[src/rtl/mc_pkg.sv]
// mc_pkg: state, opcode and control-field encodings for the multicycle MIPS controller.
// The ADDIEX/ADDIWB states exist only when MC_ADDI_EN is defined.
package mc_pkg;
  typedef logic [3:0] stateT;
  localparam stateT ST_FETCH  = 4'd0;
  localparam stateT ST_DECODE = 4'd1;
  localparam stateT ST_MEMADR = 4'd2;
  localparam stateT ST_MEMRD  = 4'd3;
  localparam stateT ST_MEMWB  = 4'd4;
  localparam stateT ST_MEMWR  = 4'd5;
  localparam stateT ST_EXEC   = 4'd6;
  localparam stateT ST_ALUWB  = 4'd7;
  localparam stateT ST_BRANCH = 4'd8;
  localparam stateT ST_JUMP   = 4'd9;
`ifdef MC_ADDI_EN
  localparam stateT ST_ADDIEX = 4'd10;
  localparam stateT ST_ADDIWB = 4'd11;
`endif
  localparam logic [5:0] OP_RTYPE = 6'b000000;
  localparam logic [5:0] OP_LW    = 6'b100011;
  localparam logic [5:0] OP_SW    = 6'b101011;
  localparam logic [5:0] OP_BEQ   = 6'b000100;
  localparam logic [5:0] OP_J     = 6'b000010;
  localparam logic [5:0] OP_ADDI  = 6'b001000;
  localparam logic [1:0] ALUOP_ADD   = 2'b00;
  localparam logic [1:0] ALUOP_SUB   = 2'b01;
  localparam logic [1:0] ALUOP_FUNCT = 2'b10;
  localparam logic [1:0] SRCB_B      = 2'b00;
  localparam logic [1:0] SRCB_FOUR   = 2'b01;
  localparam logic [1:0] SRCB_IMM    = 2'b10;
  localparam logic [1:0] SRCB_IMMSH  = 2'b11;
  localparam logic [1:0] PCSRC_ALU    = 2'b00;
  localparam logic [1:0] PCSRC_ALUOUT = 2'b01;
  localparam logic [1:0] PCSRC_JUMP   = 2'b10;
endpackage

[src/rtl/mc_out_decode.sv]
// mc_out_decode: combinational state -> control-word decoder; FETCH write enables gated by mem_ready.
// Decodes ADDIEX/ADDIWB when MC_ADDI_EN is defined.
module mc_out_decode
  import mc_pkg::*;
(
  input  stateT      state,
  input  logic       mem_ready,
  output logic       pc_write,
  output logic       pc_write_cond,
  output logic       i_or_d,
  output logic       mem_read,
  output logic       mem_write,
  output logic       ir_write,
  output logic       mem_to_reg,
  output logic       reg_dst,
  output logic       reg_write,
  output logic       alu_src_a,
  output logic [1:0] alu_src_b,
  output logic [1:0] alu_op,
  output logic [1:0] pc_source
);
  always_comb begin
    pc_write = 1'b0;
    pc_write_cond = 1'b0;
    i_or_d = 1'b0;
    mem_read = 1'b0;
    mem_write = 1'b0;
    ir_write = 1'b0;
    mem_to_reg = 1'b0;
    reg_dst = 1'b0;
    reg_write = 1'b0;
    alu_src_a = 1'b0;
    alu_src_b = SRCB_B;
    alu_op = ALUOP_ADD;
    pc_source = PCSRC_ALU;
    case (state)
      ST_FETCH: begin
        mem_read = 1'b1;
        alu_src_b = SRCB_FOUR;
        pc_write = mem_ready;
        ir_write = mem_ready;
      end
      ST_DECODE: alu_src_b = SRCB_IMMSH;
      ST_MEMADR: begin
        alu_src_a = 1'b1;
        alu_src_b = SRCB_IMM;
      end
      ST_MEMRD: begin
        mem_read = 1'b1;
        i_or_d = 1'b1;
      end
      ST_MEMWB: begin
        reg_write = 1'b1;
        mem_to_reg = 1'b1;
      end
      ST_MEMWR: begin
        mem_write = 1'b1;
        i_or_d = 1'b1;
      end
      ST_EXEC: begin
        alu_src_a = 1'b1;
        alu_op = ALUOP_FUNCT;
      end
      ST_ALUWB: begin
        reg_write = 1'b1;
        reg_dst = 1'b1;
      end
      ST_BRANCH: begin
        alu_src_a = 1'b1;
        alu_op = ALUOP_SUB;
        pc_write_cond = 1'b1;
        pc_source = PCSRC_ALUOUT;
      end
      ST_JUMP: begin
        pc_write = 1'b1;
        pc_source = PCSRC_JUMP;
      end
`ifdef MC_ADDI_EN
      ST_ADDIEX: begin
        alu_src_a = 1'b1;
        alu_src_b = SRCB_IMM;
      end
      ST_ADDIWB: reg_write = 1'b1;
`endif
      default: ;
    endcase
  end
endmodule

[src/rtl/multicycle_ctrl.sv]
// multicycle_ctrl: control FSM for a shared-memory multicycle MIPS datapath with memory wait-state timeout.
// Define MC_ADDI_EN to decode addi (opcode 001000) instead of flagging it illegal.
module multicycle_ctrl
  import mc_pkg::*;
#(
  parameter int MEM_WAIT_MAX = 15
) (
  input  logic       clk,
  input  logic       reset,
  input  logic [5:0] opcode,
  input  logic       mem_ready,
  output logic       pc_write,
  output logic       pc_write_cond,
  output logic       i_or_d,
  output logic       mem_read,
  output logic       mem_write,
  output logic       ir_write,
  output logic       mem_to_reg,
  output logic       reg_dst,
  output logic       reg_write,
  output logic       alu_src_a,
  output logic [1:0] alu_src_b,
  output logic [1:0] alu_op,
  output logic [1:0] pc_source,
  output logic       illegal_op,
  output logic       bus_timeout
);
  localparam int CNT_W = (MEM_WAIT_MAX > 2) ? $clog2(MEM_WAIT_MAX) : 1;
  localparam logic [CNT_W-1:0] LAST_WAIT = CNT_W'((MEM_WAIT_MAX > 0) ? MEM_WAIT_MAX - 1 : 0);
  stateT state, nextState;
  logic [CNT_W-1:0] waitCnt;
  logic waiting, timeout, illegal, busTimeout;
  assign waiting = (state == ST_FETCH) || (state == ST_MEMRD) || (state == ST_MEMWR);
  // Abort on the MEM_WAIT_MAX-th consecutive not-ready cycle; mem_ready is low so no write fires.
  assign timeout = (MEM_WAIT_MAX != 0) && waiting && !mem_ready && (waitCnt == LAST_WAIT);
  always_comb begin
    nextState = ST_FETCH;
    illegal = 1'b0;
    case (state)
      ST_FETCH: nextState = mem_ready ? ST_DECODE : ST_FETCH;
      ST_DECODE:
        case (opcode)
          OP_LW, OP_SW: nextState = ST_MEMADR;
          OP_RTYPE: nextState = ST_EXEC;
          OP_BEQ: nextState = ST_BRANCH;
          OP_J: nextState = ST_JUMP;
`ifdef MC_ADDI_EN
          OP_ADDI: nextState = ST_ADDIEX;
`endif
          default: illegal = 1'b1;
        endcase
      ST_MEMADR: nextState = (opcode == OP_SW) ? ST_MEMWR : ST_MEMRD;
      ST_MEMRD: nextState = mem_ready ? ST_MEMWB : ST_MEMRD;
      ST_MEMWR: nextState = mem_ready ? ST_FETCH : ST_MEMWR;
      ST_EXEC: nextState = ST_ALUWB;
`ifdef MC_ADDI_EN
      ST_ADDIEX: nextState = ST_ADDIWB;
`endif
      default: nextState = ST_FETCH;
    endcase
    if (timeout) nextState = ST_FETCH;
  end
  always_ff @(posedge clk) begin
    if (reset) begin
      state <= ST_FETCH;
      waitCnt <= '0;
      busTimeout <= 1'b0;
    end else begin
      state <= nextState;
      waitCnt <= (waiting && !mem_ready && !timeout) ? waitCnt + 1'b1 : '0;
      if (timeout) busTimeout <= 1'b1;
    end
  end
  // During reset the outputs show FETCH with its ready-gated writes suppressed.
  mc_out_decode u_decode (
    .state(reset ? ST_FETCH : state),
    .mem_ready(mem_ready & ~reset),
    .pc_write(pc_write),
    .pc_write_cond(pc_write_cond),
    .i_or_d(i_or_d),
    .mem_read(mem_read),
    .mem_write(mem_write),
    .ir_write(ir_write),
    .mem_to_reg(mem_to_reg),
    .reg_dst(reg_dst),
    .reg_write(reg_write),
    .alu_src_a(alu_src_a),
    .alu_src_b(alu_src_b),
    .alu_op(alu_op),
    .pc_source(pc_source)
  );
  assign illegal_op = illegal & ~reset;
  assign bus_timeout = busTimeout;
endmodule

[config.mk]
export PLATFORM = ihp-sg13g2
export DESIGN_NAME = multicycle_ctrl
export DESIGN_NICKNAME = d
export VERILOG_FILES = /design/src/rtl/mc_pkg.sv /design/src/rtl/mc_out_decode.sv /design/src/rtl/multicycle_ctrl.sv
export SDC_FILE = /design/constraint.sdc
export NUM_CORES = 1
export LEC_CHECK = 0
export ABC_AREA = 1
export BUFFER_PORTS_ARGS = -buffer_cell sg13g2_buf_2
export CAP_MARGIN = 20
export CELL_PAD_IN_SITES_DETAIL_PLACEMENT = 1
export CELL_PAD_IN_SITES_GLOBAL_PLACEMENT = 1
export CORE_AREA = 25 25 88 91
export CTS_CLUSTER_SIZE = 6
export DETAILED_ROUTE_END_ITERATION = 16
export DIE_AREA = 0 0 113 116
export PLACE_DENSITY = 0.69
export SYNTH_ARGS = -nofsm -noshare
export SYNTH_HDL_FRONTEND = slang
export SYNTH_SLANG_ARGS = --single-unit
[constraint.sdc]
create_clock -name clk -period 1.2 [get_ports clk]
set_input_delay 0.24 -clock clk [delete_from_list [all_inputs] [get_ports clk]]
set_output_delay 0.24 -clock clk [all_outputs]
set_load 0.005 [all_outputs]
[ihp-sg13g2_excerpts/config.mk]
# From ihp-sg13g2/config.mk (excerpt)
# The design's config.mk overrides what is set with ?=.
export DONT_USE_CELLS += \
sg13g2_lgcp_1 \
sg13g2_sighold \
sg13g2_slgcp_1 \
sg13g2_dfrbp_2
export MIN_ROUTING_LAYER    ?= Metal2
export MAX_ROUTING_LAYER    ?= Metal5
[ihp-sg13g2_excerpts/tech.lef]
# From ihp-sg13g2/lef/sg13g2_tech.lef (excerpt)
LAYER Metal1
  TYPE ROUTING ;
  DIRECTION HORIZONTAL ;
  PITCH 0.42 ;
  WIDTH 0.16 ;
END Metal1
LAYER Metal2
  TYPE ROUTING ;
  DIRECTION VERTICAL ;
  PITCH 0.48 ;
  WIDTH 0.20 ;
END Metal2
LAYER Metal3
  TYPE ROUTING ;
  DIRECTION HORIZONTAL ;
  PITCH 0.42 ;
  WIDTH 0.20 ;
END Metal3
LAYER Metal4
  TYPE ROUTING ;
  DIRECTION VERTICAL ;
  PITCH 0.48 ;
  WIDTH 0.20 ;
END Metal4
LAYER Metal5
  TYPE ROUTING ;
  DIRECTION HORIZONTAL ;
  PITCH 0.42 ;
  WIDTH 0.20 ;
END Metal5
# From ihp-sg13g2/lef/sg13g2_stdcell.lef (excerpt)
SITE CoreSite
  CLASS CORE ;
  SIZE 0.48 BY 3.78 ;
END CoreSite
[ihp-sg13g2_excerpts/setRC.tcl]
# From ihp-sg13g2/setRC.tcl (excerpt)
# Resistance in kohm and capacitance in pF, per um of wire. Final timing uses extracted values instead.
set_layer_rc -layer Metal2 -resistance 2.53519E-03 -capacitance 1.69121E-04
set_layer_rc -layer Metal3 -resistance 1.54329E-03 -capacitance 1.82832E-04
set_layer_rc -layer Metal4 -resistance 6.31424E-04 -capacitance 1.66454E-04
set_layer_rc -layer Metal5 -resistance 6.84051E-04 -capacitance 8.57431E-05
set_wire_rc -signal -resistance 2.07259E-03 -capacitance 1.73072E-04
set_wire_rc -clock -resistance 2.48603E-03 -capacitance 1.44812E-04
[ihp-sg13g2_excerpts/cells.lib]
/* Excerpt of the cell library that the flow read, with its values unchanged. Cells: for some kinds
   of gate, the type with the most total area after synthesis (run 1). It also covers part of the
   worst setup path after synthesis (run 1). Delay tables are given for some arcs of that path, cut
   to the rows and columns near its slews and loads. Of an arc's conditions, only those that set its
   delay on the path are kept. Other cells, attributes and tables are omitted. */
/* ihp-sg13g2/lib/sg13g2_stdcell_typ_1p20V_25C.lib */
library (sg13g2_stdcell_typ_1p20V_25C) {
  delay_model : table_lookup;
  capacitive_load_unit (1,pf);
  leakage_power_unit : "1pW";
  time_unit : "1ns";
  voltage_unit : "1V";
  nom_temperature : 25;
  nom_voltage : 1.2;
  operating_conditions (sg13g2_stdcell_typ_1p20V_25C) {
    process : 1;
    temperature : 25;
    voltage : 1.2;
  }
  lu_table_template (TIMING_DELAY_7x7ds1) {
    variable_1 : input_net_transition;
    variable_2 : total_output_net_capacitance;
  }
  cell (sg13g2_dfrbpq_1) {
    area : 48.9888;
    cell_leakage_power : 510.516;
    pin (Q) {
      direction : "output";
      function : "IQ";
    }
    pin (CLK) {
      direction : "input";
      capacitance : 0.00276968;
      rise_capacitance : 0.00296935;
      fall_capacitance : 0.00253673;
    }
    pin (D) {
      direction : "input";
      capacitance : 0.00141962;
      rise_capacitance : 0.00140953;
      fall_capacitance : 0.00142972;
    }
    pin (RESET_B) {
      direction : "input";
      capacitance : 0.00508666;
      rise_capacitance : 0.00509659;
      fall_capacitance : 0.00507838;
    }
    ff (IQ,IQN) {
      clear : "RESET_B'";
      clocked_on : "CLK";
      next_state : "D";
    }
  }
  cell (sg13g2_inv_1) {
    area : 5.4432;
    cell_leakage_power : 63.0032;
    pin (Y) {
      direction : "output";
      function : "!(A)";
      timing () {
        related_pin : "A";
        timing_sense : negative_unate;
        timing_type : combinational;
        cell_rise (TIMING_DELAY_7x7ds1) {
          index_1 ("0.0186, 0.0966, 0.174");
          index_2 ("0.001, 0.0234");
          values ( \
            "0.0205647, 0.0848969", \
            "0.0398334, 0.127379", \
            "0.0494593, 0.16103" \
          );
        }
      }
    }
    pin (A) {
      direction : "input";
      capacitance : 0.00286745;
      rise_capacitance : 0.0029192;
      fall_capacitance : 0.00281571;
    }
  }
  cell (sg13g2_nand3_1) {
    area : 9.072;
    cell_leakage_power : 87.1848;
    pin (Y) {
      direction : "output";
      function : "!(A*B*C)";
      timing () {
        related_pin : "B";
        timing_sense : negative_unate;
        timing_type : combinational;
        cell_fall (TIMING_DELAY_7x7ds1) {
          index_1 ("0.0186, 0.0966");
          index_2 ("0.001, 0.0234");
          values ( \
            "0.0533148, 0.188643", \
            "0.0793009, 0.223065" \
          );
        }
      }
    }
    pin (A) {
      direction : "input";
      capacitance : 0.00287977;
      rise_capacitance : 0.00291574;
      fall_capacitance : 0.0028438;
    }
    pin (B) {
      direction : "input";
      capacitance : 0.00300949;
      rise_capacitance : 0.00311491;
      fall_capacitance : 0.00290407;
    }
    pin (C) {
      direction : "input";
      capacitance : 0.00297917;
      rise_capacitance : 0.00310025;
      fall_capacitance : 0.00285809;
    }
  }
  cell (sg13g2_nor2_1) {
    area : 7.2576;
    cell_leakage_power : 82.9235;
    pin (Y) {
      direction : "output";
      function : "!(A+B)";
      timing () {
        related_pin : "A";
        timing_sense : negative_unate;
        timing_type : combinational;
        cell_fall (TIMING_DELAY_7x7ds1) {
          index_1 ("0.0966, 0.174");
          index_2 ("0.001, 0.0234");
          values ( \
            "0.0514367, 0.123247", \
            "0.0665129, 0.158645" \
          );
        }
      }
    }
    pin (A) {
      direction : "input";
      capacitance : 0.00304068;
      rise_capacitance : 0.00301218;
      fall_capacitance : 0.00306918;
    }
    pin (B) {
      direction : "input";
      capacitance : 0.00291906;
      rise_capacitance : 0.00299277;
      fall_capacitance : 0.00284534;
    }
  }
  cell (sg13g2_o21ai_1) {
    area : 9.072;
    pin (Y) {
      direction : "output";
      function : "!((A1+A2)*B1)";
      timing () {
        related_pin : "B1";
        timing_sense : negative_unate;
        timing_type : combinational;
        when : "(!A1 * A2)";
        cell_rise (TIMING_DELAY_7x7ds1) {
          index_1 ("0.0186, 0.0966");
          index_2 ("0.001, 0.0234, 0.039");
          values ( \
            "0.0262113, 0.103863, 0.156151", \
            "0.049992, 0.147256, 0.200681" \
          );
        }
      }
    }
    pin (A1) {
      direction : "input";
      capacitance : 0.00337155;
      rise_capacitance : 0.00346418;
      fall_capacitance : 0.00327892;
    }
    pin (A2) {
      direction : "input";
      capacitance : 0.0033406;
      rise_capacitance : 0.00352754;
      fall_capacitance : 0.00315366;
    }
    pin (B1) {
      direction : "input";
      capacitance : 0.00320963;
      rise_capacitance : 0.00329962;
      fall_capacitance : 0.00311964;
    }
  }
}
# == Use of the excerpt's cells after synthesis (run 1) ==
# synth_cell_usage
cell,n,total_area_um2
dfrbpq_1,9,440.9
nor2_1,23,166.9
nand3_1,15,136.1
inv_1,19,103.4
o21ai_1,3,27.2
types not in the excerpt (12),44,388.3
all cells,113,1262.8

# == Cell delays on the worst setup path before layout (run 1) ==
# OpenSTA, ideal clock, no wires.
# synth_launch
path_type,input-to-output
port_arrival_ns,0.2400
# synth_arcs
cell,pins,edge_in_out,input_slew_ns,fanout,output_load_pF,arc_delay_ns,out_arrival_ns
inv_1,A to Y,fall to rise,0.0000,7,0.0220,0.0710,0.3110
nand3_1,B to Y,rise to fall,0.0929,2,0.0057,0.1081,0.4191
nor2_1,B to Y,fall to rise,0.0782,4,0.0126,0.1264,0.5456
nor2_1,A to Y,rise to fall,0.1275,1,0.0031,0.0650,0.6106
o21ai_1,B1 to Y,fall to rise,0.0412,1,0.0050,0.0480,0.6586
# synth_path_end
arrival_ns,0.6586
t_required_ns,0.9600
path_slack_ns,0.3014

==> results.ini, run 1 <==
[synthesis]
synth_area_mm2=0.001263
synthMostInstantiatedCell=nor2_1
synth_top_area_share_pct=34.91
yosysWarnings=1
synth.area.top_cells=dfrbpq_1, nor2_1, nand3_1
synthTopCellsByCount=nor2_1, inv_1, nand2_1, nand3_1, dfrbpq_1
ys_seq_area_share_pct=34.91
ys_ff_latch=9
netlist_instances=113
syn_avg_cell_area_um2=11.18
synth_ff_type=dfrbpq_1
yosysTopAreaCell=dfrbpq_1
synthDistinctLibCells=17

[finish]
antenna_cells=0
utilization_pct=42.26
area_delta_synth_final_pct=34.20
nets=169
n_fill_cell=339
final_area_mm2=0.001695
drive_above_1_share_pct=33.33
stdcell_count=159

[clock_tree]
cts_root_buf=buf_2
cts_tree=done
ctsHoldBuffers=0
clk_latency_ns=0.15
numCtsBuffers=3
clk_pin_slew_ns=0.05
clock-sinks=9
clock_path_buffers=2
htree_levels=1

[place]
numPortBuffers=26
placed_cells=148
dp_hpwl_mm=2.794
placed_area_mm2=0.001564
gp_congestion=0.5283
dpl_worst_slack_ns=0.1013

[worst_setup_path]
r2r_start=state[2]
setup.worst_path.end_class=output port
reg2regPathDepth=7
crit_required_ns=0.96
worstPathArrival_ns=0.89
path_max_fanout=3
r2r_slack_ns=0.11
path_class=flip-flop to output port
regToRegEndpoint=waitCnt[2]
startpoint_type=flip-flop

[power_and_ir_drop]
comb_power_share_pct=11.7
power.share.sequential_pct=69.4
switching_power_mw=0.1059
p_int_mw=0.4914
swShare_pct=17.73
p_clk_share_pct=18.9
power_density_mw_per_mm2=352.5
vdd_drop_max_v=0.003733
total_power_mw=0.5974
p_leak_nw=130.1

[global_route]
grt_overflow=0
grt_pass1_wl_mm=5.054
grt_max_degree=7
grt_pass1_vias=843
track_usage_pct=3.491
antenna_found_initial=0

[drt]
wl_per_cell_um=20.62
drt_iter0_drc=60
dr_wl_metal4_um=28
drt_pre_antenna_iters=4
viasPerCell=4.881
wl_metal2_mm=1.954
wl_metal3_mm=1.295
route.detailed.drc=0
antenna_left=0
num_vias=776
routed_wl_mm=3.278

[floorplan]
core-area_mm2=0.004010
io_pins=27
rows=17
design.die.area_mm2=0.01311
tapCellCount=0
initial_core_util_pct=31.49
fp.dieH_um=116
die_w_um=113

[min_path]
hold-path-cell-count=2
hp-class=input pin to flip-flop
hp-start=reset
min_to=bus_timeout

[sta]
maxSlewViolCount=0
fin_worst_skew_ns=0.0004301
fin_crit_sh_pct=94.40
hold_slack_ns=0.2559
fin_crit_ns=1.133
max_clock_freq_ghz=0.8828
drv_fanout=0
worst_slew_pin_slew_ns=0.2374
hold_violations=0
slew-limit-headroom_pct=90.53
fin_setup_tns_ns=0
finalSetupViolations=0
fin_ws_ns=0.06722
rsz0062_at_grt=true

[outcome]
outcome=finished clean

[job]
cap_violations=0

[what timing repair did]
action | in CTS | in global routing
setup endpoints to repair | 4 | 9
pin swaps | 1 | 6
resized for setup | 4 | 13
setup buffers | 1 | 6
[logic make-up (layout without fill, tap and decap cells)]
kind of cell | count (synthesis) | after routing | synth area share (%)
AND/OR/NAND/NOR | 73 | 73 | 48.28
buffers and inverters | 21 | 59 | 9.339
flip-flops | 9 | 9 | 34.91
AO/OA/AOI/OAI | 8 | 8 | 5.747
other | 1 | 9 | 0.5747
XOR/XNOR | 1 | 1 | 1.149
[layout make-up]
cell class | count | area (µm²) | share of cell area (%)
Sequential cell | 9 | 446.3 | 26.34
Tie cell | 9 | 65.32 | 3.854
Clock buffer | 3 | 27.22 | 1.606
Clock inverter | 1 | 5.443 | 0.3212
Multi-Input combinational cell | 82 | 729.4 | 43.04
Timing Repair Buffer | 36 | 310.3 | 18.31
Inverter | 19 | 110.7 | 6.531
[flip-flops by register name (all words and copies together) (netlist names)]
| register | count |
|---|---|
| bus_timeout | 1 |
| waitCnt | 4 |
| state | 4 |
[worst max-delay path: stages, from the launching register on]
cell and delay (ns):
dfrbpq_1 0.20, inv_1 0.06, nor2_2 0.11, buf_1 0.12, nand2_2 0.07, a21oi_1 0.09, buf_2 0.10
[layer usage]
metal | vias to the layer above | GRT usage [%] | part of all wire, %
Metal5 | - | 0 | 0
Metal3 | 4 | 5.207 | 40
Metal4 | 0 | 0 | 0.85
Metal2 | 332 | 9.142 | 60
Metal1 | 440 | - | -
[power groups by stage]
stage / logic, mW / clock network [mW] / registers (mW)
6_report: 0.0700 / 0.113 / 0.415
5_1_grt: 0.0800 / 0.133 / 0.414
4_1_cts: 0.0642 / 0.120 / 0.413
3_5_place_dp: 0.0620 / 0 / 0.420
3_3_place_gp: 0.0604 / 0 / 0.419
2_1_floorplan: 0.0340 / 0 / 0.419
[how the worst max path moves through the flow]
stage	from	to	slack, ns	cells past startpoint
2_1_floorplan	reset	alu_src_a	0.30	5
3_3_place_gp	reset	alu_src_a	0.1	7
3_5_place_dp	reset	alu_src_a	0.10	7
4_1_cts	state[3]	alu_src_a	-0.004	6
5_1_grt	state[0]	illegal_op	-0.02	7
6_report	state[2]	i_or_d	0.07	6
[layout by cell type (no fill, tap or decap), types with 4 or more instances in the layout]
cell type and n:
buf_2 30, nor2_1 17, inv_1 16, nand3_1 15
nand2_1 12, nor2_2 10, tiehi 9, buf_1 9
nand2_2 6, nor2b_1 6, dfrbpq_1 6, a21oi_1 5
inv_2 4
Note: power is estimated with default switching activity, not from simulation.
==> run 2: changes to the inputs <==
CELL_PAD_IN_SITES_DETAIL_PLACEMENT = 2   (was 1)
CELL_PAD_IN_SITES_GLOBAL_PLACEMENT = 2   (was 1)
CORE_AREA = unset   (was 25 25 88 91)
CORE_MARGIN = 25   (was unset)
CORE_UTILIZATION = 28   (was unset)
DIE_AREA = unset   (was 0 0 113 116)
PLACE_DENSITY = 0.76   (was 0.69)
==> run 2 against run 1 <==
  * Cell area is 4.9% higher
  * Clock skew barely moved
  * Largest cell class unchanged
  * Critical path depth increased by 2
  * Die area up 4.7%
  * Power up 3.7%
  * Core utilization shrank 0.49 points
  * Via count rose by 5.0%
  * Highest routed layer is now Metal3
  * Largest power group unchanged
  * Register-to-register slack hardly changed
  * Global-route usage grew 0.32 points
  * Sequential cell count unchanged
  * Sequential share of layout area fell by 1.1 points
==> results.ini, run 2 (synthesis gave the netlist of run 1 again) <==
[outcome]
outcome=finished clean

[drt]
wl_per_cell_um=23.13
route.detailed.drc=0
viasPerCell=4.851
antenna_left=0
drt_pre_antenna_iters=2
top_layer=Metal3
routed_wl_mm=3.885
drt_iter0_drc=21
wl_metal2_mm=2.521
dr_wl_metal4_um=0
num_vias=815
wl_metal3_mm=1.363

[finish]
final_area_mm2=0.001778
antenna_cells=0
layout_commonest_cell=buf_2
final_cell_mix=buf_2, nor2_1, inv_1, nand3_1, buf_1
utilization_pct=41.77
area_delta_synth_final_pct=40.80
drive_above_1_share_pct=35.12
n_fill_cell=335
nets=178

[floorplan]
initial_core_util_pct=29.67
rows=17
die_w_um=117.2
tapCellCount=0
io_pins=27
fp.dieH_um=117.2
design.die.area_mm2=0.01373
core-area_mm2=0.004257

[worst_setup_path]
worstPathArrival_ns=0.93
startpoint_type=flip-flop
reg2regPathDepth=8
path_max_fanout=3
setup.worst_path.end_class=output port
path_class=flip-flop to output port
crit_required_ns=0.96

[clock_tree]
htree_levels=1
clk_pin_slew_ns=0.06
cts_root_buf=buf_2
numCtsBuffers=3
cts_tree=done
clock-sinks=9
clk_latency_ns=0.17
clock_path_buffers=2

[sta]
rsz0062_at_grt=true
maxSlewViolCount=0
drv_fanout=0
fin_crit_sh_pct=97.37
max_clock_freq_ghz=0.8558
slew-limit-headroom_pct=92.68
fin_crit_ns=1.168
worst_slew_pin_slew_ns=0.1836
hold_violations=0
fin_worst_skew_ns=0.0005168
hold_slack_ns=0.3046
finalSetupViolations=0

[global_route]
track_usage_pct=3.808
grt_pass1_vias=872
grt_max_degree=7
grt_overflow=0
grt_pass1_wl_mm=5.774
antenna_found_initial=0

[power_and_ir_drop]
power_density_mw_per_mm2=348.5
vdd_drop_max_v=0.004053
p_leak_nw=154.0

[place]
dp_hpwl_mm=3.067
placed_area_mm2=0.001579
numPortBuffers=26
gp_congestion=0.4922

[min_path]
hp-class=flip-flop to flip-flop
hold-path-cell-count=2

[job]
cap_violations=0

==> run 2: cell types whose count changed in the layout (fill, tap and decap cells not counted) <==
cell | previous run | this run
a21oi_1 | 5 | 4
a21oi_2 | 0 | 1
buf_1 | 9 | 15
buf_2 | 30 | 33
dfrbpq_1 | 6 | 5
dfrbpq_2 | 3 | 4
inv_1 | 16 | 15
inv_4 | 0 | 1
==> run 2: routing by layer <==
layer / GRT usage, % / vias up
Metal1: - / 458
Metal2: 10.90 / 357
Metal3: 5.051 / 0
Metal4: 0 / 0
Metal5: 0 / -
==> run 2: path summary, 6_finish.rpt <==
check                           slack (ns)         from          end
worst max-delay path                  0.03     state[0]     pc_write
worst min register to register        0.30  bus_timeout  bus_timeout
worst min-delay path                  0.30  bus_timeout  bus_timeout
worst max register to register        0.12     state[1]     state[1]
==> run 2: cell type report <==
| cell class | count | area (µm²) | area share (%) |
|---|---|---|---|
| inverter | 19 | 116.1 | 6.531 |
| tie | 9 | 65.32 | 3.673 |
| sequential | 9 | 448.2 | 25.20 |
| clock buffer | 3 | 27.22 | 1.531 |
| timing repair buffer | 45 | 381.0 | 21.43 |
| clock inverter | 1 | 5.443 | 0.3061 |
| multi-input combinational | 82 | 734.8 | 41.33 |
==> run 2: worst max-delay path, cell delays in order, from the launching register on <==
cell	delay, ns
dfrbpq_2	0.20
buf_1	0.07
nor2_2	0.08
nand2_2	0.08
nor2_2	0.07
inv_2	0.04
nor2_2	0.06
or2_1	0.08
buf_2	0.07
==> run 2: per-stage QoR <==
step | setup TNS (ns) | worst slack, ns | power [mW] | cells
after floorplan | 0 | 0.3015 | 0.4527 | 121
after global placement | 0 | 0.1144 | 0.4819 | 150
after detailed placement | 0 | 0.1114 | 0.4851 | 150
after CTS | 0 | 0.007656 | 0.6067 | 157
after global routing | -0.2466 | -0.05963 | 0.6456 | 168
final | 0 | 0.03154 | 0.6197 | 168
==> run 2: timing repair <==
action                     CTS  global route
hold buffers                 0             0
resized for setup            7            15
setup endpoints to repair    5            11
pin swaps                    3             9
setup buffers                3            11
hold endpoints to repair     0             0
==> run 2: power by group <==
group	total, mW	internal [mW]	switching [mW]
clock	0.125	0.0523	0.0728
sequential	0.414	0.410	0.00337
combinational	0.0806	0.0333	0.0472
==> run 3: changes to the inputs <==
clock period = 1.3 ns   (was 1.2 ns; I/O delays follow)
==> run 3 against run 2 <==
  * Setup slack improved by 0.050 ns
  * Combinational power decreased by 25%
  * Via count decreased by 9.6%
  * Clock skew is 0.00071 ns higher
  * Cell count shrank 9.5%
  * Sequential power decreased by 7.7%
  * Power shrank 12%
  * Global-route usage decreased by 0.51 points
  * Wire length fell by 13%
  * Non-clock buffer count fell by 16
  * First-iteration DRC count rose by 38%
  * Largest cell class unchanged
==> results.ini, run 3 (synthesis gave the netlist of run 1 again) <==
[outcome]
outcome=finished clean

[job]
cap_violations=0

[worst_setup_path]
setup.worst_path.end_class=output port
crit_chain=nor2_2, inv_2, nor2_2, nand3_1, nor2_1, buf_2
crit_top_cell=nor2_2
regToRegEndpoint=waitCnt[2]
startpoint_type=flip-flop
reg2regPathDepth=6
path_class=flip-flop to output port
r2r_start=state[1]
cp.buffers_inverters=2
crit_required_ns=1.04
path_max_fanout=5
worstPathArrival_ns=0.96
r2r_slack_ns=0.25
cpPeakStageDelay_ns=0.24
crit_family=simple AND/OR/NAND/NOR gates
cp_slowest_cell=dfrbpq_1

[place]
dp_hpwl_mm=3.045
numPortBuffers=26
gp_congestion=0.4927

[min_path]
hp-class=input pin to flip-flop
hp-start=reset
hold-path-cell-count=2
min_to=bus_timeout

[drt]
antenna_left=0
wl_per_cell_um=22.30
drt_iter0_drc=29
num_vias=737
viasPerCell=4.849
drt_pre_antenna_iters=4
routed_wl_mm=3.390
route.detailed.drc=0

[floorplan]
die_w_um=117.2
initial_core_util_pct=29.67
tapCellCount=0
io_pins=27
design.die.area_mm2=0.01373
core-area_mm2=0.004257
rows=17
fp.dieH_um=117.2

[finish]
final_cell_mix=buf_2, nor2_1, inv_1
layout_commonest_cell=buf_2
drive_above_1_share_pct=28.29
area_delta_synth_final_pct=28.02
antenna_cells=0
nets=162

[power_and_ir_drop]
vdd_drop_max_v=0.004585
p_leak_nw=163.5
power_density_mw_per_mm2=339.1
total_power_mw=0.5482

[sta]
slew-limit-headroom_pct=90.95
fin_crit_sh_pct=93.69
fin_crit_ns=1.218
finalSetupViolations=0
hold_slack_ns=0.2629
rsz0062_at_grt=true
max_clock_freq_ghz=0.8210
worst_slew_pin_slew_ns=0.2269
drv_fanout=0
fin_worst_skew_ns=0.001223
hold_violations=0
maxSlewViolCount=0

[clock_tree]
clock-sinks=9
ctsHoldBuffers=0
clk_latency_ns=0.15
cts_tree=done
htree_levels=1
clk_pin_slew_ns=0.05
numCtsBuffers=3
clock_path_buffers=2
cts_root_buf=buf_2

[global_route]
grt_pass1_vias=819
grt_pass1_wl_mm=5.104
track_usage_pct=3.300
antenna_found_initial=0
grt_max_degree=7
grt_overflow=0

-- run 3: cell types whose count changed in the layout (fill, tap and decap cells not counted), sizes merged --
cell  previous run  this run
buf             48        32
-- run 3: power breakdown --
part	switching, mW	total [mW]	internal, mW
registers	0.00296	0.382	0.379
clock network	0.0572	0.105	0.0481
logic	0.0365	0.0607	0.0242
-- run 3: area by class of cell --
cell class	instances	area, µm²
tie	9	65.32
clock buffer	3	27.22
multi-input combinational	82	711.2
sequential	9	442.7
timing repair buffer	29	257.6
clock inverter	1	5.443
fill	326	2640
inverter	19	107.1
-- run 3: worst reg2reg max path, stage by stage, from the launching register on --
cell and delay (ns):
dfrbpq_1 0.26, nand2_2 0.10, inv_1 0.07, nand2_2 0.08, nand3_1 0.07, nand4_1 0.21
nor3_1 0.13
-- run 3: what timing repair did --
item,CTS,global route
setup endpoints to repair,0,4
gates resized for setup,0,7
endpoints found under the hold margin,0,0
setup buffers,0,2
-- run 3: worst max-delay path by stage --
stage | from | endpoint | cells past startpoint
2_1_floorplan | reset | alu_src_a | 5
3_3_place_gp | reset | alu_src_a | 7
3_5_place_dp | reset | alu_src_a | 7
4_1_cts | state[1] | pc_write | 7
5_1_grt | state[3] | pc_write | 7
6_report | state[1] | illegal_op | 6
-- run 3: per-stage QoR --
step | TNS (ns) | util (%) | cell area (µm²) | instances | setup slack (ns)
finish | 0 | 37.98 | 1617 | 152 | 0.08197
CTS | 0 | 37.17 | 1582 | 150 | 0.02359
floorplan | 0 | - | 1321 | 121 | 0.3615
global route | -0.01420 | 37.98 | 1617 | 152 | -0.006339
detailed placement | 0 | 36.40 | 1550 | 146 | 0.1164
global placement | 0 | 36.40 | 1550 | 146 | 0.1229
-- run 3: layer usage --
| layer | track usage, % | vias up | routed length [µm] | part of all wire, % |
|---|---|---|---|---|
| Metal1 | - | 425 | - | - |
| Metal4 | 0 | 0 | 26 | 0.77 |
| Metal3 | 4.817 | 4 | 1302 | 38 |
| Metal5 | 0 | - | 0 | 0 |
| Metal2 | 8.866 | 308 | 2061 | 61 |
